The PDK used here is IHP SG13G2 with a modified .lib file: the timing, capacitance and power values were changed, while the .lef, .gds and wire RC files are unchanged. All results below are for the modified .lib, and differ from what the original PDK gives.

[config.mk]
export PLATFORM = ihp-sg13g2
export DESIGN_NAME = fx2_cmd_reader
export DESIGN_NICKNAME = d
export VERILOG_FILES = /design/src/rtl/fx2_cmd_pkg.sv /design/src/rtl/fx2_cmd_reader_parser.sv /design/src/rtl/fx2_cmd_reader.sv
export SDC_FILE = /design/constraint.sdc
export NUM_CORES = 1
export LEC_CHECK = 0
export BUFFER_PORTS_ARGS = -buffer_cell sg13g2_buf_1
export CAP_MARGIN = 10
export CORE_MARGIN = 24
export CORE_UTILIZATION = 55
export DETAILED_ROUTE_END_ITERATION = 10
export LIB_FILES = /design/modified/sg13g2_stdcell_typ_1p20V_25C.lib
export PLACE_DENSITY = 0.78
export SYNTH_ARGS = -nofsm -noshare
export SYNTH_HDL_FRONTEND = slang
export SYNTH_HIERARCHICAL = 1
export SYNTH_SLANG_ARGS = --single-unit
[constraint.sdc]
create_clock -name fx2_clk -period 1.4 [get_ports fx2_clk]
set_input_delay 0.14 -clock fx2_clk [delete_from_list [all_inputs] [get_ports fx2_clk]]
set_output_delay 0.14 -clock fx2_clk [all_outputs]
set_load 0.05 [all_outputs]
[src/rtl/fx2_cmd_pkg.sv]
// Shared constants and state encodings for the FX2 EP2 OUT command reader.
package fx2_cmd_pkg;
  localparam logic [7:0] MAGIC_DEF    = 8'hAA;
  localparam logic [7:0] OP_WRITE_DEF = 8'h01;
  localparam int         FRAME_LEN    = 4;

  typedef enum logic [2:0] {
    BUS_IDLE, BUS_WAIT_GNT, BUS_SETUP, BUS_STROBE, BUS_SETTLE, BUS_RELEASE
  } bus_state_t;

  typedef enum logic [1:0] {
    P_WAIT_MAGIC, P_OPCODE, P_ADDR, P_DATA
  } parse_state_t;
endpackage

[src/rtl/fx2_cmd_reader_parser.sv]
// Frame parser: MAGIC, opcode, addr, data -> one-cycle register write strobe.
module fx2_cmd_parser import fx2_cmd_pkg::*; #(
  parameter logic [7:0] MAGIC    = MAGIC_DEF,
  parameter logic [7:0] OP_WRITE = OP_WRITE_DEF
) (
  input  logic       clk,
  input  logic       rst,
  input  logic       byte_valid,
  input  logic [7:0] byte_data,
  output logic       reg_wr,
  output logic [7:0] reg_addr,
  output logic [7:0] reg_data,
  output logic [7:0] bad_frame_count
);
  parse_state_t pstate_q, pstate_d;
  logic       wr_q, wr_d;
  logic [7:0] addr_q, addr_d, data_q, data_d, bad_q, bad_d;
  logic [7:0] addr_lat_q, addr_lat_d;

  always_comb begin
    pstate_d   = pstate_q;
    wr_d       = 1'b0;
    addr_d     = addr_q;
    data_d     = data_q;
    bad_d      = bad_q;
    addr_lat_d = addr_lat_q;
    if (byte_valid) begin
      unique case (pstate_q)
        P_WAIT_MAGIC: if (byte_data == MAGIC) pstate_d = P_OPCODE;
        P_OPCODE: begin
          if (byte_data == OP_WRITE) pstate_d = P_ADDR;
          else begin
            pstate_d = P_WAIT_MAGIC;
            if (bad_q != 8'hFF) bad_d = bad_q + 8'd1;
          end
        end
        P_ADDR: begin
          addr_lat_d = byte_data;
          pstate_d   = P_DATA;
        end
        P_DATA: begin
          // Output address is only updated on a complete frame so it holds between writes.
          wr_d     = 1'b1;
          addr_d   = addr_lat_q;
          data_d   = byte_data;
          pstate_d = P_WAIT_MAGIC;
        end
        default: pstate_d = P_WAIT_MAGIC;
      endcase
    end
  end

  always_ff @(posedge clk or posedge rst) begin
    if (rst) begin
      pstate_q   <= P_WAIT_MAGIC;
      wr_q       <= 1'b0;
      addr_q     <= '0;
      data_q     <= '0;
      bad_q      <= '0;
      addr_lat_q <= '0;
    end else begin
      pstate_q   <= pstate_d;
      wr_q       <= wr_d;
      addr_q     <= addr_d;
      data_q     <= data_d;
      bad_q      <= bad_d;
      addr_lat_q <= addr_lat_d;
    end
  end

  assign reg_wr          = wr_q;
  assign reg_addr        = addr_q;
  assign reg_data        = data_q;
  assign bad_frame_count = bad_q;
endmodule

[src/rtl/fx2_cmd_reader.sv]
// FX2 slave-FIFO EP2 OUT reader: bus arbitration, burst byte draining, frame parsing.
module fx2_cmd_reader import fx2_cmd_pkg::*; #(
  parameter logic [1:0] EP_ADDR   = 2'b00,
  parameter logic [7:0] MAGIC     = MAGIC_DEF,
  parameter logic [7:0] OP_WRITE  = OP_WRITE_DEF,
  parameter int         MAX_BURST = 16
) (
  input  logic       fx2_clk,
  input  logic       reset,
  input  logic [2:0] fx2_flags,
  input  logic [7:0] fx2_fd,
  output logic       fx2_slrd,
  output logic       fx2_sloe,
  output logic [1:0] fx2_fifoadr,
  output logic       bus_req,
  input  logic       bus_gnt,
  output logic       reg_wr,
  output logic [7:0] reg_addr,
  output logic [7:0] reg_data,
  output logic [7:0] bad_frame_count,
  output logic       busy
);
  bus_state_t state_q, state_d;
  logic [7:0] cnt_q, cnt_d;
  logic       slrd_q, slrd_d, sloe_q, sloe_d, req_q, req_d, busy_q, busy_d;
  logic       unused_flags;

  assign unused_flags = ^fx2_flags[2:1];

  always_comb begin
    state_d = state_q;
    cnt_d   = cnt_q;
    unique case (state_q)
      BUS_IDLE:     if (fx2_flags[0]) state_d = BUS_WAIT_GNT;
      BUS_WAIT_GNT: if (bus_gnt) state_d = BUS_SETUP;
      BUS_SETUP: begin
        cnt_d   = '0;
        state_d = (fx2_flags[0] && bus_gnt) ? BUS_STROBE : BUS_RELEASE;
      end
      BUS_STROBE: begin
        cnt_d   = cnt_q + 8'd1;
        state_d = BUS_SETTLE;
      end
      BUS_SETTLE:
        state_d = (fx2_flags[0] && bus_gnt && (cnt_q < 8'(MAX_BURST))) ? BUS_STROBE : BUS_RELEASE;
      BUS_RELEASE:  state_d = BUS_IDLE;
      default:      state_d = BUS_IDLE;
    endcase
    // Pin levels are registered from the next state so they line up with the state they belong to.
    slrd_d = (state_d != BUS_STROBE);
    sloe_d = !(state_d inside {BUS_SETUP, BUS_STROBE, BUS_SETTLE});
    req_d  = state_d inside {BUS_WAIT_GNT, BUS_SETUP, BUS_STROBE, BUS_SETTLE};
    busy_d = (state_d != BUS_IDLE);
  end

  always_ff @(posedge fx2_clk or posedge reset) begin
    if (reset) begin
      state_q <= BUS_IDLE;
      cnt_q   <= '0;
      slrd_q  <= 1'b1;
      sloe_q  <= 1'b1;
      req_q   <= 1'b0;
      busy_q  <= 1'b0;
    end else begin
      state_q <= state_d;
      cnt_q   <= cnt_d;
      slrd_q  <= slrd_d;
      sloe_q  <= sloe_d;
      req_q   <= req_d;
      busy_q  <= busy_d;
    end
  end

  assign fx2_slrd    = slrd_q;
  assign fx2_sloe    = sloe_q;
  assign fx2_fifoadr = EP_ADDR;
  assign bus_req     = req_q;
  assign busy        = busy_q;

  // The byte on fx2_fd is captured by the parser at the edge that ends the STROBE cycle.
  fx2_cmd_parser #(.MAGIC(MAGIC), .OP_WRITE(OP_WRITE)) u_parser (
    .clk            (fx2_clk),
    .rst            (reset),
    .byte_valid     (state_q == BUS_STROBE),
    .byte_data      (fx2_fd),
    .reg_wr         (reg_wr),
    .reg_addr       (reg_addr),
    .reg_data       (reg_data),
    .bad_frame_count(bad_frame_count)
  );
endmodule

[ihp-sg13g2_excerpts/config.mk]
# From ihp-sg13g2/config.mk (excerpt)
# A value set with ?= is a default, which the design's own settings replace.
export DONT_USE_CELLS += \
sg13g2_lgcp_1 \
sg13g2_sighold \
sg13g2_slgcp_1 \
sg13g2_dfrbp_2
export MIN_ROUTING_LAYER    ?= Metal2
export MAX_ROUTING_LAYER    ?= Metal5
[ihp-sg13g2_excerpts/tech.lef]
# From ihp-sg13g2/lef/sg13g2_tech.lef (excerpt)
LAYER Metal2
  TYPE ROUTING ;
  DIRECTION VERTICAL ;
  PITCH 0.48 ;
  WIDTH 0.20 ;
END Metal2
LAYER Metal3
  TYPE ROUTING ;
  DIRECTION HORIZONTAL ;
  PITCH 0.42 ;
  WIDTH 0.20 ;
END Metal3
LAYER Metal4
  TYPE ROUTING ;
  DIRECTION VERTICAL ;
  PITCH 0.48 ;
  WIDTH 0.20 ;
END Metal4
LAYER Metal5
  TYPE ROUTING ;
  DIRECTION HORIZONTAL ;
  PITCH 0.42 ;
  WIDTH 0.20 ;
END Metal5
# From ihp-sg13g2/lef/sg13g2_stdcell.lef (excerpt)
SITE CoreSite
  CLASS CORE ;
  SIZE 0.48 BY 3.78 ;
END CoreSite
[ihp-sg13g2_excerpts/setRC.tcl]
# From ihp-sg13g2/setRC.tcl (excerpt)
# Resistance in kohm and capacitance in pF, per um of wire. Final timing uses extracted values instead.
set_layer_rc -layer Metal2 -resistance 2.53519E-03 -capacitance 1.69121E-04
set_layer_rc -layer Metal3 -resistance 1.54329E-03 -capacitance 1.82832E-04
set_layer_rc -layer Metal4 -resistance 6.31424E-04 -capacitance 1.66454E-04
set_layer_rc -layer Metal5 -resistance 6.84051E-04 -capacitance 8.57431E-05
set_wire_rc -signal -resistance 2.07259E-03 -capacitance 1.73072E-04
set_wire_rc -clock -resistance 2.48603E-03 -capacitance 1.44812E-04
[ihp-sg13g2_excerpts/modified/cells.lib]
/* modified .lib: these are not the original PDK's values */
/* Excerpt of the modified library that the flow read. It holds, for a selection of cell families,
   the type with the most instances after synthesis of the first run. Some cells of the worst setup
   path after synthesis of the first run are included. Delay tables are given for some arcs of that
   path, cut to the rows and columns near its slews and loads. Of an arc's conditions, only those
   that set its delay on the path are kept. The other tables are samples, cut to their first index
   points. Everything else is left out. */
/* /design/modified/sg13g2_stdcell_typ_1p20V_25C.lib (modified) */
library (sg13g2_stdcell_typ_1p20V_25C) {
  delay_model : table_lookup;
  capacitive_load_unit (1,pf);
  leakage_power_unit : "1pW";
  time_unit : "1ns";
  voltage_unit : "1V";
  input_threshold_pct_fall : 50;
  input_threshold_pct_rise : 50;
  nom_voltage : 1.2;
  output_threshold_pct_fall : 50;
  output_threshold_pct_rise : 50;
  slew_lower_threshold_pct_fall : 20;
  slew_lower_threshold_pct_rise : 20;
  slew_upper_threshold_pct_fall : 80;
  slew_upper_threshold_pct_rise : 80;
  power_lut_template (POWER_7x7ds1) {
    variable_1 : input_transition_time;
    variable_2 : total_output_net_capacitance;
  }
  lu_table_template (TIMING_DELAY_7x7ds1) {
    variable_1 : input_net_transition;
    variable_2 : total_output_net_capacitance;
  }
  power_lut_template (passive_POWER_7x1ds1) {
    variable_1 : input_transition_time;
  }
  cell (sg13g2_a21oi_1) {
    area : 9.072;
    cell_leakage_power : 87.0025;
    pin (Y) {
      direction : "output";
      function : "!((A1*A2)+B1)";
      timing () {
        related_pin : "A1";
        timing_sense : negative_unate;
        timing_type : combinational;
        cell_rise (TIMING_DELAY_7x7ds1) {
          index_1 ("0.0186, 0.0966, 0.174");
          index_2 ("0.001, 0.0234, 0.039");
          values ( \
            "0.0333062, 0.126879, 0.190803", \
            "0.0515799, 0.149925, 0.214149", \
            "0.061583, 0.169301, 0.234343" \
          );
        }
      }
    }
    pin (A1) {
      direction : "input";
      capacitance : 0.00265225;
    }
    pin (A2) {
      direction : "input";
      capacitance : 0.00268355;
    }
    pin (B1) {
      direction : "input";
      capacitance : 0.0025329;
    }
  }
  cell (sg13g2_and2_1) {
    area : 9.072;
    cell_leakage_power : 97.7031;
    pin (X) {
      direction : "output";
      function : "(A*B)";
      timing () {
        related_pin : "A";
        timing_sense : positive_unate;
        timing_type : combinational;
        cell_rise (TIMING_DELAY_7x7ds1) {
          index_1 ("0.0186, 0.0966");
          index_2 ("0.001, 0.0234");
          values ( \
            "0.0477342, 0.097259", \
            "0.0709108, 0.121136" \
          );
        }
      }
    }
    pin (A) {
      direction : "input";
      capacitance : 0.00180522;
    }
    pin (B) {
      direction : "input";
      capacitance : 0.00180065;
    }
  }
  cell (sg13g2_buf_1) {
    area : 7.2576;
    cell_leakage_power : 95.9758;
    pin (X) {
      direction : "output";
      function : "A";
      timing () {
        related_pin : "A";
        timing_sense : positive_unate;
        timing_type : combinational;
        cell_fall (TIMING_DELAY_7x7ds1) {
          index_1 ("0.0186, 0.0966, 0.174");
          index_2 ("0.0234, 0.039");
          values ( \
            "0.102496, 0.135635", \
            "0.135029, 0.168231", \
            "0.155291, 0.188596" \
          );
        }
      }
    }
    pin (A) {
      direction : "input";
      capacitance : 0.00215022;
    }
  }
  cell (sg13g2_dfrbpq_1) {
    area : 48.9888;
    cell_leakage_power : 275.679;
    pin (Q) {
      direction : "output";
      function : "IQ";
      timing () {
        related_pin : "CLK";
        timing_sense : non_unate;
        timing_type : rising_edge;
        cell_rise (TIMING_DELAY_7x7ds1) {
          index_1 ("0.0186, 0.0966");
          index_2 ("0.001, 0.0234");
          values ( \
            "0.165691, 0.234849", \
            "0.205516, 0.275284" \
          );
        }
      }
    }
    pin (CLK) {
      direction : "input";
      capacitance : 0.00240962;
      internal_power () {
        rise_power (passive_POWER_7x1ds1) {
          index_1 ("0.0186, 0.0966, 0.174");
          values ( \
            "0.00762229, 0.00735574, 0.00737396" \
          );
        }
      }
    }
    pin (D) {
      direction : "input";
      capacitance : 0.00123507;
    }
    pin (RESET_B) {
      direction : "input";
      capacitance : 0.00442539;
    }
    ff (IQ,IQN) {
      clear : "RESET_B'";
      clocked_on : "CLK";
      next_state : "D";
    }
  }
  cell (sg13g2_inv_1) {
    area : 5.4432;
    cell_leakage_power : 41.5821;
    pin (Y) {
      direction : "output";
      function : "!(A)";
      timing () {
        related_pin : "A";
        timing_sense : negative_unate;
        timing_type : combinational;
        cell_rise (TIMING_DELAY_7x7ds1) {
          index_1 ("0.0186, 0.0966");
          index_2 ("0.001, 0.0234");
          values ( \
            "0.0199478, 0.08235", \
            "0.0386384, 0.123558" \
          );
        }
      }
    }
    pin (A) {
      direction : "input";
      capacitance : 0.00203589;
    }
  }
  cell (sg13g2_mux2_1) {
    area : 18.144;
    cell_leakage_power : 162.584;
    pin (X) {
      direction : "output";
      function : "(!S*A0)+(S*A1)";
      timing () {
        related_pin : "S";
        timing_sense : negative_unate;
        timing_type : combinational;
        when : "(A0 * !A1)";
        cell_rise (TIMING_DELAY_7x7ds1) {
          index_1 ("0.0186, 0.0966");
          index_2 ("0.001, 0.0234, 0.039");
          values ( \
            "0.125963, 0.201436, 0.249051", \
            "0.162261, 0.237848, 0.285478" \
          );
        }
      }
      internal_power () {
        related_pin : "S";
        rise_power (POWER_7x7ds1) {
          index_1 ("0.0186, 0.0966");
          index_2 ("0.001, 0.0234, 0.039");
          values ( \
            "0.00953061, 0.00993024, 0.00995911", \
            "0.0094347, 0.00981407, 0.00987539" \
          );
        }
      }
    }
    pin (A0) {
      direction : "input";
      capacitance : 0.00225225;
    }
    pin (A1) {
      direction : "input";
      capacitance : 0.00233653;
    }
    pin (S) {
      direction : "input";
      capacitance : 0.00409075;
    }
  }
  cell (sg13g2_nand2_1) {
    area : 7.2576;
    cell_leakage_power : 37.373;
    pin (Y) {
      direction : "output";
      function : "!(A*B)";
      timing () {
        related_pin : "B";
        timing_sense : negative_unate;
        timing_type : combinational;
        cell_fall (TIMING_DELAY_7x7ds1) {
          index_1 ("0.0186, 0.0966");
          index_2 ("0.001, 0.0234, 0.039");
          values ( \
            "0.0371646, 0.135866, 0.203371", \
            "0.0632761, 0.174964, 0.2433" \
          );
        }
      }
    }
    pin (A) {
      direction : "input";
      capacitance : 0.00279935;
    }
    pin (B) {
      direction : "input";
      capacitance : 0.00288878;
    }
  }
  cell (sg13g2_nor2b_1) {
    area : 9.072;
    pin (Y) {
      direction : "output";
      function : "!(A+!B_N)";
      timing () {
        related_pin : "B_N";
        timing_sense : positive_unate;
        timing_type : combinational;
        cell_rise (TIMING_DELAY_7x7ds1) {
          index_1 ("0.0966, 0.174");
          index_2 ("0.001, 0.0234");
          values ( \
            "0.0853975, 0.191958", \
            "0.102861, 0.209568" \
          );
        }
      }
    }
    pin (A) {
      direction : "input";
      capacitance : 0.00219261;
    }
    pin (B_N) {
      direction : "input";
      capacitance : 0.00169945;
    }
  }
  cell (sg13g2_nor3_1) {
    area : 9.072;
    cell_leakage_power : 77.0181;
    pin (Y) {
      direction : "output";
      function : "!(A+B+C)";
    }
    pin (A) {
      direction : "input";
      capacitance : 0.00225823;
    }
    pin (B) {
      direction : "input";
      capacitance : 0.00226669;
    }
    pin (C) {
      direction : "input";
      capacitance : 0.00217407;
    }
  }
  cell (sg13g2_o21ai_1) {
    area : 9.072;
    cell_leakage_power : 63.32;
    pin (Y) {
      direction : "output";
      function : "!((A1+A2)*B1)";
      timing () {
        related_pin : "A1";
        timing_sense : negative_unate;
        timing_type : combinational;
        cell_rise (TIMING_DELAY_7x7ds1) {
          index_1 ("0.0186, 0.0966");
          index_2 ("0.001, 0.0234");
          values ( \
            "0.0695152, 0.232572", \
            "0.0991622, 0.266273" \
          );
        }
      }
      internal_power () {
        related_pin : "B1";
        rise_power (POWER_7x7ds1) {
          index_1 ("0.0186, 0.0966, 0.174");
          index_2 ("0.001, 0.0234");
          values ( \
            "0.00136365, 0.00177718", \
            "0.00124016, 0.00158713", \
            "0.00135955, 0.00147065" \
          );
        }
      }
    }
    pin (A1) {
      direction : "input";
      capacitance : 0.00313554;
    }
    pin (A2) {
      direction : "input";
      capacitance : 0.00310676;
    }
    pin (B1) {
      direction : "input";
      capacitance : 0.00298496;
    }
  }
  cell (sg13g2_or4_1) {
    area : 14.5152;
    cell_leakage_power : 73.2243;
    pin (X) {
      direction : "output";
      function : "(A+B+C+D)";
      timing () {
        related_pin : "A";
        timing_sense : positive_unate;
        timing_type : combinational;
        cell_rise (TIMING_DELAY_7x7ds1) {
          index_1 ("0.0186, 0.0966, 0.174");
          index_2 ("0.001, 0.0234");
          values ( \
            "0.062146, 0.126216", \
            "0.10178, 0.165709", \
            "0.129167, 0.194232" \
          );
        }
      }
    }
    pin (A) {
      direction : "input";
      capacitance : 0.00230319;
    }
    pin (B) {
      direction : "input";
      capacitance : 0.00222246;
    }
    pin (C) {
      direction : "input";
      capacitance : 0.00219331;
    }
    pin (D) {
      direction : "input";
      capacitance : 0.00212024;
    }
  }
  cell (sg13g2_tielo) {
    area : 7.2576;
    cell_leakage_power : 28.924;
    pin (L_LO) {
      direction : "output";
      function : "0";
    }
  }
  cell (sg13g2_xnor2_1) {
    area : 14.5152;
    cell_leakage_power : 157.761;
    pin (Y) {
      direction : "output";
      function : "!(A^B)";
      timing () {
        related_pin : "A";
        timing_sense : non_unate;
        timing_type : combinational;
        cell_rise (TIMING_DELAY_7x7ds1) {
          index_1 ("0.0186, 0.0966");
          index_2 ("0.001, 0.0234");
          values ( \
            "0.0495005, 0.169638", \
            "0.0745634, 0.198911" \
          );
        }
      }
    }
    pin (A) {
      direction : "input";
      capacitance : 0.00545314;
    }
    pin (B) {
      direction : "input";
      capacitance : 0.00493566;
    }
  }
}
Results with the modified .lib:
# Use of the excerpt's cells after synthesis of the first run
# synth_cells_by_type
cell_type,count,area_um2
dfrbpq_1,50,2449.4
mux2_1,28,508.0
nand2_1,20,145.2
o21ai_1,18,163.3
inv_1,15,81.6
a21oi_1,11,99.8
nor3_1,8,72.6
buf_1,7,50.8
nor2b_1,4,36.3
and2_1,2,18.1
or4_1,1,14.5
xnor2_1,1,14.5
tielo,1,7.3
types not in the excerpt (15),43,473.5
total,209,4135.0

# Worst setup path after synthesis of the first run, arc by arc
# No wires, ideal clock.
# synth_path_start
path_type,register to register
launch_clk_at_ns,0.0000
# synth_arcs
cell_type,pins,edge_in_out,input_transition_ns,load_cap_pF,cell_delay_ns,t_out_ns
dfrbpq_1,CLK -> Q,rise -> rise,0.0000,0.0206,0.2164,0.2164
nor2b_1,B_N -> Y,rise -> rise,0.0977,0.0061,0.1098,0.3262
nand2_1,B -> Y,rise -> fall,0.0582,0.0093,0.0895,0.4157
inv_1,A -> Y,fall -> rise,0.0827,0.0142,0.0832,0.4989
nand3_1,C -> Y,rise -> fall,0.0727,0.0021,0.0869,0.5858
buf_1,A -> X,fall -> fall,0.0597,0.0308,0.1354,0.7212
buf_2,A -> X,fall -> fall,0.0970,0.0385,0.1414,0.8627
mux2_1,S -> X,fall -> rise,0.0674,0.0012,0.1494,1.0121
# synth_capture
arrival_time_ns,1.0121
t_required_ns,1.2708
slack_ns,0.2587

Results with the modified .lib:
==> flow_metrics.py, run 1 <==
metrics = {
    "power": {
        "irDropWorstVdd_mv": 4.87,
        "powerDensity_nw_per_um2": 817,
        "total_power_w": 0.00380,
        "leak_pwr_nw": 98.8,
    },
    "logic_synthesis": {
        "yosys_register_bits": 50,
        "synth_top_cell_by_area": "dfrbpq_1",
        "post_synth_num_cell_types": 28,
        "netlist_instances": 209,
        "synth_seq_area_share": 0.592,
        "ys.warnings.count": 4,
        "synth.top_cell.area_share": 0.592,
        "ys_top_cells_by_area": "dfrbpq_1, mux2_1, o21ai_1",
        "syn_area_per_cell_um2": 19.8,
        "synth.cell_area_um2": 4140,
    },
    "place": {
        "numPortBuffers": 40,
        "finalWeightedCongestion": 0.536,
        "dp_hpwl_um": 5070,
        "placed_cells_incl_taps": 257,
    },
    "final_layout": {
        "final_cell_count_no_fill": 272,
        "number_of_antenna_cells_inserted": 0,
        "nNetsFinal": 282,
        "total_area_of_multi_input_combinational_cells_um2": 1500,
        "post_route_cells_drive_above_1_share": 0.0662,
        "final_core_util": 0.647,
        "n_fill_cell": 351,
        "area.growth.synth_to_final_pct": 12.4,
        "seq_area_um2": 2450,
    },
    "drt": {
        "route.antenna.remaining_nets": 0,
        "drt_drc_violations_left": 0,
        "vias": 1656,
        "wirelength_um": 6510,
        "drt-initial-drc-count": 140,
        "drt-vias-per-instance": 6.09,
        "routedWlPerCell_um": 23.9,
        "first_pass_iters": 4,
    },
    "sta": {
        "maxClockFrequency_ghz": 0.801,
        "final.min_clock_period_ps": 1250,
        "whs_ps": 143,
        "clock_skew_ps": 6.67,
        "tns_ps": 0,
        "timing.max_slew.rel_slack": 0.911,
        "finalHoldViolations": 0,
        "worst-slew-pin-transition_ps": 223,
        "report.final.slew_viol_count": 0,
        "finalSetupViolations": 0,
        "unrepaired_setup_endpoints_after_global_routing": "no",
        "final.period_utilization": 0.891,
        "pins_over_their_fanout_limit": 0,
    },
    "worst_setup_path": {
        "r2r-end": "u_parser/bad_frame_count[3]",
        "worstPathRequired_ps": 1500,
        "rrSetupSlack_ps": 150,
        "endpoint_kind": "register",
        "crit-reg2reg-launch": "state_q[1]",
        "critPathMaxFanout": 6,
        "path_class": "register to register",
        "reg2regPathDepth": 7,
        "worst_setup_path_start_kind": "register",
        "worst_ep_arrival_time_ps": 1340,
    },
    "cts": {
        "post_cts_repair_setup_buffers": 0,
        "ctsHoldBuffers": 0,
        "numCtsBuffers": 9,
        "cts.clk_slew.worst_paths_ps": 50,
        "tritoncts_clock_tree": "done",
        "numClockSinks": 50,
        "cts_root_buffer": "buf_4",
        "cts_repair_resize_count": 0,
        "ctsHtreeMaxLevel": 3,
        "clk-insertion-delay-late_ps": 220,
        "clock_path_buffers": 2,
    },
    "grt": {
        "maximum_number_of_pins_on_one_net_before_global_route_repair": 9,
        "track_usage": 0.0523,
        "grt_overflow": 0,
        "first_global_vias": 1732,
        "grt_first_pass_wirelength_um": 10500,
        "grt_antenna_before_repair": 0,
    },
    "outcome": {
        "result_of_the_run": "finished clean",
    },
    "floorplan": {
        "die_w_um": 135,
        "io_pins": 45,
        "tapCellCount": 0,
        "initial_core_util": 0.576,
        "die_area_um2": 18100,
        "area_of_the_placeable_core_um2": 7190,
        "fp.dieH_um": 135,
        "std_cell_rows": 22,
    },
    "flow_run": {
        "cap_violations": 0,
    },
    "min_path": {
        "hold_class": "input pin to register",
        "hold_end": "u_parser/reg_data[4]",
        "timing.hold.worst.start": "fx2_fd[4]",
        "number_of_cells_on_the_worst_hold_path": 2,
    },
}
## critical path, stage by stage (launching register included)
cell      delay, ps
dfrbpq_1        200
nor2b_1         100
nand2_1         120
inv_1           120
nand2_1         140
nor2_2          110
nand4_1         150
mux2_2          180
## state kept, by name, indices dropped and copies added (netlist names)
name / count
u_parser/pstate_q: 2
u_parser/addr_lat_q: 8
fx2_slrd: 1
u_parser/reg_wr: 1
u_parser/reg_data: 8
u_parser/reg_addr: 8
busy: 1
bus_req: 1
u_parser/bad_frame_count: 8
state_q: 3
cnt_q: 8
fx2_sloe: 1
## layer usage
metal   track usage  up-vias  wire (um)
Metal5            0        -          0
Metal4            0        0         54
Metal3       0.0777       13       2930
Metal2        0.139      763       3520
Metal1            -      880          -
## metrics by stage
stage | instance area [um^2] | setup slack [ps]
floorplan | 4140 | 259
global placement | 4460 | 229
detailed placement | 4460 | 173
CTS | 4650 | 162
global route | 4650 | 13.2
finish | 4650 | 152
## how the worst max path moves through the flow
| stage | startpoint | end | slack (ps) | cells past startpoint |
|---|---|---|---|---|
| 3_5_place_dp | state_q[1] | u_parser/bad_frame_count[3] | 170 | 7 |
| 2_1_floorplan | state_q[1] | u_parser/reg_addr[0] | 260 | 7 |
| 6_report | state_q[1] | u_parser/bad_frame_count[3] | 150 | 7 |
| 3_3_place_gp | state_q[1] | u_parser/bad_frame_count[3] | 230 | 7 |
| 5_1_grt | state_q[0] | u_parser/bad_frame_count[3] | 10 | 6 |
| 4_1_cts | state_q[1] | u_parser/bad_frame_count[3] | 160 | 7 |
## synth_stat cells
library cell  count
nor2_2            1
inv_1            15
and4_1            1
or2_1             1
nor4_1            1
nand4_1           5
nand3_1           8
tielo             1
dfrbpq_1         50
nor2_1            6
buf_1             7
nand2b_1          4
nand2_1          20
nor4_2            1
or4_1             1
and2_1            2
buf_8             1
nor3_1            8
xnor2_1           1
a21oi_1          11
nor2b_1           4
buf_2             2
mux2_2            1
a22oi_1           1
o21ai_1          18
nand3b_1          4
a21o_1            6
mux2_1           28
## where the power goes
group | switching, W | internal (W)
registers | 0.000200 | 0.00184
clock network | 0.000276 | 0.000241
logic | 0.000865 | 0.000381
total | 0.00134 | 0.00246
## placed cells by master (no fill, tap or decap), types with 2 or more instances in the layout
master | netlist | layout
nand2b_1 | 4 | 4
mux2_1 | 28 | 28
buf_4 | 0 | 9
inv_1 | 15 | 15
o21ai_1 | 18 | 18
a21oi_1 | 11 | 11
nand3_1 | 8 | 8
buf_1 | 7 | 57
nand2_1 | 20 | 20
nor3_1 | 8 | 8
tielo | 1 | 2
a21o_1 | 6 | 6
and2_1 | 2 | 2
dfrbpq_1 | 50 | 50
nor2_1 | 6 | 6
nand3b_1 | 4 | 4
buf_2 | 2 | 6
nand4_1 | 5 | 5
nor2b_1 | 4 | 4
## cell type report
class	instances	share of cell area
sequential	50	0.527
multi-input combinational	133	0.324
tie	2	0.00312
clock buffer	15	0.0398
inverter	15	0.0176
timing repair buffer	57	0.0890
## logic make-up after synthesis
logic type,after synthesis,share of synthesized area
simple gates,67,0.148
flops,50,0.592
compound gates,36,0.0847
mux,29,0.128
buf+inv,25,0.0421
xor+xnor,1,0.00351
other cells,1,0.00176
No activity file was read; power rests on OpenSTA's default activity.
==> run 2, diff against run 1 <==
--- a/config.mk
+++ b/config.mk
@@ -5,13 +5,13 @@
 export SDC_FILE = /design/constraint.sdc
 export NUM_CORES = 1
 export LEC_CHECK = 0
-export BUFFER_PORTS_ARGS = -buffer_cell sg13g2_buf_1
 export CAP_MARGIN = 10
 export CORE_MARGIN = 24
-export CORE_UTILIZATION = 55
+export CORE_UTILIZATION = 60
 export DETAILED_ROUTE_END_ITERATION = 10
+export DONT_BUFFER_PORTS = 1
 export LIB_FILES = /design/modified/sg13g2_stdcell_typ_1p20V_25C.lib
-export PLACE_DENSITY = 0.78
+export PLACE_DENSITY = 0.77
 export SYNTH_ARGS = -nofsm -noshare
 export SYNTH_HDL_FRONTEND = slang
 export SYNTH_HIERARCHICAL = 1
Results with the modified .lib:
==> run 2 against run 1 <==
Clock-buffer cell count unchanged; wire length increased by 2.3%; worst hold slack got worse by 100 ps; sequential share of layout area increased by 2.8 points; total power decreased by 2.1%; cell count decreased by 12%.
==> flow_metrics.py, run 2 (synthesis gave the netlist of run 1 again) <==
metrics = {
    "power": {
        "leak_pwr_nw": 86.4,
        "irDropWorstVdd_mv": 5.26,
        "internal_power_w": 0.00240,
        "power.clock.fraction": 0.139,
        "power.switching_fraction": 0.356,
        "seqPwrFrac": 0.670,
        "p_sw_w": 0.00132,
        "powerDensity_nw_per_um2": 843,
        "share_comb_of_total_power": 0.191,
    },
    "cts": {
        "numClockSinks": 50,
        "clock_path_buffers": 2,
        "tritoncts_clock_tree": "done",
        "cts_repair_resize_count": 0,
        "post_cts_repair_setup_buffers": 0,
        "numCtsBuffers": 9,
        "ctsHoldBuffers": 0,
        "cts_root_buffer": "buf_4",
        "cts.clk_slew.worst_paths_ps": 40,
        "clk-insertion-delay-late_ps": 210,
        "ctsHtreeMaxLevel": 3,
    },
    "floorplan": {
        "initial_core_util": 0.631,
        "die_w_um": 131,
        "std_cell_rows": 21,
        "tapCellCount": 0,
        "io_pins": 45,
        "die_area_um2": 17200,
        "area_of_the_placeable_core_um2": 6550,
        "fp.dieH_um": 131,
    },
    "drt": {
        "route.antenna.remaining_nets": 0,
        "wirelength_um": 6660,
        "first_pass_iters": 4,
        "drt-vias-per-instance": 6.68,
        "drt_drc_violations_left": 0,
        "routedWlPerCell_um": 27.9,
        "drt-initial-drc-count": 92,
        "vias": 1596,
    },
    "final_layout": {
        "seq_area_um2": 2450,
        "n_fill_cell": 293,
        "area.growth.synth_to_final_pct": 6.71,
        "post_route_cells_drive_above_1_share": 0.0837,
        "nNetsFinal": 249,
        "total_area_of_multi_input_combinational_cells_um2": 1500,
        "mostFrequentLayoutCell": "dfrbpq_1",
        "number_of_antenna_cells_inserted": 0,
        "most-common-layout-cells": "dfrbpq_1, mux2_1, buf_1, nand2_1, o21ai_1",
    },
    "outcome": {
        "result_of_the_run": "finished clean",
    },
    "flow_run": {
        "cap_violations": 0,
    },
    "sta": {
        "pins_over_their_fanout_limit": 0,
        "timing.max_slew.rel_slack": 0.885,
        "worst-slew-pin-transition_ps": 290,
        "finalSetupViolations": 0,
        "final.min_clock_period_ps": 1300,
        "clock_skew_ps": 2.18,
        "final.period_utilization": 0.928,
        "report.final.slew_viol_count": 0,
        "finalHoldViolations": 0,
        "maxClockFrequency_ghz": 0.769,
        "unrepaired_setup_endpoints_after_global_routing": "no",
        "whs_ps": 42.0,
        "tns_ps": 0,
    },
    "worst_setup_path": {
        "endpoint_kind": "register",
        "critPathMaxFanout": 6,
        "worst_setup_path_start_kind": "register",
        "worstPathRequired_ps": 1480,
        "path_class": "register to register",
        "worst_ep_arrival_time_ps": 1380,
    },
    "grt": {
        "track_usage": 0.0544,
        "first_global_vias": 1498,
        "grt_overflow": 0,
        "grt_antenna_before_repair": 0,
        "grt_first_pass_wirelength_um": 10400,
        "maximum_number_of_pins_on_one_net_before_global_route_repair": 9,
    },
    "place": {
        "dp_hpwl_um": 5270,
        "finalWeightedCongestion": 0.525,
        "numPortBuffers": 0,
    },
    "min_path": {
        "hold_class": "input pin to register",
    },
}
==> run 2: cell count changes in the layout (fill, tap and decap cells not counted) <==
cell / previous run / this run
buf_2: 6 / 8
buf_1: 57 / 22
==> run 2: routing by layer <==
layer / global-route usage / wire length [um] / part of all wire / vias up
Metal5: 0 / 0 / 0 / -
Metal4: 0 / 162 / 0.024 / 0
Metal3: 0.0775 / 2750 / 0.41 / 39
Metal2: 0.149 / 3740 / 0.56 / 737
Metal1: - / - / - / 820
==> run 2: critical path: stages (launching register included) <==
cell	delay, ps
dfrbpq_1	190
nor2b_1	100
nand2_1	140
inv_1	130
nand2_1	150
nor2_2	120
nand4_1	150
mux2_2	190
==> run 2: through the flow <==
step	power [W]	instance area (um^2)	setup WS (ps)	util	std cells
floorplan	0.00299	4140	259	-	210
global placement	0.00316	4220	187	0.644	223
detailed placement	0.00323	4220	99.7	0.644	223
CTS	0.00375	4410	79.7	0.672	238
global route	0.00392	4410	0.838	0.673	239
finish	0.00372	4410	100	0.673	239
==> run 2: final cells by class <==
type	instances	share of cell area
Timing Repair Buffer	24	0.0403
Inverter	15	0.0185
Sequential cell	50	0.555
Tie cell	2	0.00329
Multi-Input combinational cell	133	0.341
Clock buffer	15	0.0419
==> run 2: worst paths after layout <==
check,from,endpoint,slack (ps),depth (start not counted)
setup / recovery,state_q[1],u_parser/bad_frame_count[3],100,7
hold / removal,fx2_flags[0],busy,40,2
setup reg to reg,state_q[1],u_parser/bad_frame_count[3],100,7
hold reg to reg,cnt_q[6],cnt_q[6],330,1
max in group asynchronous,reset,u_parser/bad_frame_count[3],890,3
min in group asynchronous,reset,cnt_q[0],210,1
==> run 2: power groups by stage <==
stage	clock network (W)	logic [W]	registers, W
after floorplan	0	0.000521	0.00247
after global placement	0	0.000666	0.00250
after detailed placement	0	0.000704	0.00252
after CTS	0.000531	0.000711	0.00251
after global routing	0.000584	0.000796	0.00254
final	0.000516	0.000711	0.00249
==> run 3, diff against run 2 <==
--- a/config.mk
+++ b/config.mk
@@ -6,10 +6,11 @@
 export NUM_CORES = 1
 export LEC_CHECK = 0
 export CAP_MARGIN = 10
-export CORE_MARGIN = 24
+export CORE_MARGIN = 25
 export CORE_UTILIZATION = 60
 export DETAILED_ROUTE_END_ITERATION = 10
 export DONT_BUFFER_PORTS = 1
+export GPL_TIMING_DRIVEN = 0
 export LIB_FILES = /design/modified/sg13g2_stdcell_typ_1p20V_25C.lib
 export PLACE_DENSITY = 0.77
 export SYNTH_ARGS = -nofsm -noshare
Results with the modified .lib:
==> run 3 against run 2 <==
First-iteration DRC count increased by 11%; largest power group unchanged; worst setup slack improved by 9.0 ps; fmax increased by 0.70%; clock-buffer cell count unchanged; non-clock buffer count decreased by 2; global-route usage increased by 0.085 points; clock power increased by 0.8%; combinational power decreased by 4.6%.
==> flow_metrics.py, run 3 (synthesis gave the netlist of run 1 again) <==
metrics = {
    "worst_setup_path": {
        "worstPathRequired_ps": 1480,
        "worst_ep_arrival_time_ps": 1370,
        "critical_path.max_stage_delay_ps": 200,
        "critical_path.cell_chain": "buf_2, nor2b_2, nand2_2, inv_2, nand3_1, buf_4, buf_2, buf_4, mux2_1",
        "worst_setup_path_start_kind": "register",
        "slowest_cell_on_the_critical_path": "dfrbpq_1",
        "endpoint_kind": "register",
        "critPathMaxFanout": 8,
        "path_class": "register to register",
    },
    "final_layout": {
        "total_area_of_multi_input_combinational_cells_um2": 1510,
        "n_fill_cell": 297,
        "area.growth.synth_to_final_pct": 7.42,
        "mostFrequentLayoutCell": "dfrbpq_1",
        "final_core_util": 0.678,
        "finalInstanceArea_um2": 4440,
        "post_route_cells_drive_above_1_share": 0.118,
        "most-common-layout-cells": "dfrbpq_1, mux2_1, nand2_1, o21ai_1, buf_1",
        "seq_area_um2": 2450,
        "nNetsFinal": 247,
        "number_of_antenna_cells_inserted": 0,
    },
    "cts": {
        "clock_path_buffers": 2,
        "cts.clk_slew.worst_paths_ps": 40,
        "post_cts_repair_setup_buffers": 0,
        "ctsHtreeMaxLevel": 3,
        "numClockSinks": 50,
        "clk-insertion-delay-late_ps": 210,
        "numCtsBuffers": 9,
        "cts_root_buffer": "buf_4",
        "tritoncts_clock_tree": "done",
    },
    "sta": {
        "finalSetupViolations": 0,
        "finalHoldViolations": 0,
        "clock_skew_ps": 6.72,
        "maxClockFrequency_ghz": 0.775,
        "worst-slew-pin-transition_ps": 329,
        "timing.max_slew.rel_slack": 0.869,
        "final.min_clock_period_ps": 1290,
        "tns_ps": 0,
        "report.final.slew_viol_count": 0,
        "unrepaired_setup_endpoints_after_global_routing": "no",
        "pins_over_their_fanout_limit": 0,
        "final.period_utilization": 0.922,
    },
    "place": {
        "finalWeightedCongestion": 0.529,
        "numPortBuffers": 0,
        "placement_cell_area_um2": 4230,
        "dp_hpwl_um": 5410,
    },
    "grt": {
        "grt_antenna_before_repair": 0,
        "grt_overflow": 0,
        "first_global_vias": 1569,
        "grt_first_pass_wirelength_um": 10700,
        "track_usage": 0.0552,
        "maximum_number_of_pins_on_one_net_before_global_route_repair": 9,
    },
    "drt": {
        "vias": 1592,
        "drt-initial-drc-count": 102,
        "drt-vias-per-instance": 6.72,
        "routedWlPerCell_um": 28.9,
        "first_pass_iters": 4,
        "wirelength_um": 6850,
        "drt_drc_violations_left": 0,
        "route.antenna.remaining_nets": 0,
    },
    "flow_run": {
        "cap_violations": 0,
    },
    "floorplan": {
        "initial_core_util": 0.631,
        "std_cell_rows": 21,
        "die_w_um": 133,
        "fp.dieH_um": 133,
        "die_area_um2": 17700,
        "tapCellCount": 0,
        "area_of_the_placeable_core_um2": 6550,
        "io_pins": 45,
    },
    "power": {
        "p_sw_w": 0.00134,
        "powerDensity_nw_per_um2": 845,
        "power.switching_fraction": 0.357,
        "seqPwrFrac": 0.681,
        "irDropWorstVdd_mv": 7.85,
        "power.clock.fraction": 0.139,
        "leak_pwr_nw": 85.8,
        "internal_power_w": 0.00241,
        "share_comb_of_total_power": 0.180,
    },
    "min_path": {
        "hold_class": "input pin to register",
    },
    "outcome": {
        "result_of_the_run": "finished clean",
    },
}
==> run 3: critical path: cells and delay by family, from the launching register on <==
kind                   cells  cell delay [ps]
multiplexers               1              160
buffers and inverters      5              480
AND/OR/NAND/NOR            3              310
flip-flops                 1              200
==> run 3: what timing repair did <==
| action | CTS | global route |
|---|---|---|
| endpoints found under the setup margin | 9 | 8 |
| cloned | 0 | 0 |
| gates resized for setup | 6 | 3 |
| hold buffers | 0 | 0 |
==> run 3: worst paths after layout <==
kind                               from                   end  slack (ps)  depth (start not counted)
min in group asynchronous         reset  u_parser/reg_data[3]         270                          2
setup reg to reg             state_q[1]  u_parser/reg_data[7]         110                          9
setup / recovery             state_q[1]  u_parser/reg_data[7]         110                          9
max in group asynchronous         reset  u_parser/reg_addr[3]         830                          3
hold / removal             fx2_flags[0]                  busy          40                          2
hold reg to reg                cnt_q[6]              cnt_q[6]         320                          1
==> run 3: metrics by stage <==
stage | power, W | hold slack, ps | setup slack, ps | cells
5_1_grt | 0.00398 | 24.9 | 22.7 | 237
6_report | 0.00375 | 37.8 | 109 | 237
3_5_place_dp | 0.00325 | 253 | -205 | 222
3_3_place_gp | 0.00316 | 252 | 82.9 | 210
2_1_floorplan | 0.00299 | 243 | 259 | 210
4_1_cts | 0.00379 | 30.1 | 5.96 | 237
==> run 3: layout make-up <==
class                           count  area share
Tie cell                            2     0.00327
Multi-Input combinational cell    133       0.340
Buffer                             10      0.0225
Timing Repair Buffer               12      0.0221
Inverter                           15      0.0188
Sequential cell                    50       0.551
Clock buffer                       15      0.0417
==> run 3: per-layer routing <==
metal / GRT usage / vias up / routed length [um]
Metal1: - / 818 / -
Metal2: 0.152 / 751 / 3890
Metal3: 0.0779 / 23 / 2870
Metal4: 0 / 0 / 91
Metal5: 0 / - / 0
==> run 3: power groups by stage <==
| stage | clock network (W) | registers (W) | logic (W) |
|---|---|---|---|
| floorplan | 0 | 0.00247 | 0.000521 |
| global placement | 0 | 0.00257 | 0.000591 |
| detailed placement | 0 | 0.00259 | 0.000656 |
| CTS | 0.000535 | 0.00257 | 0.000679 |
| global route | 0.000601 | 0.00261 | 0.000769 |
| finish | 0.000520 | 0.00256 | 0.000678 |
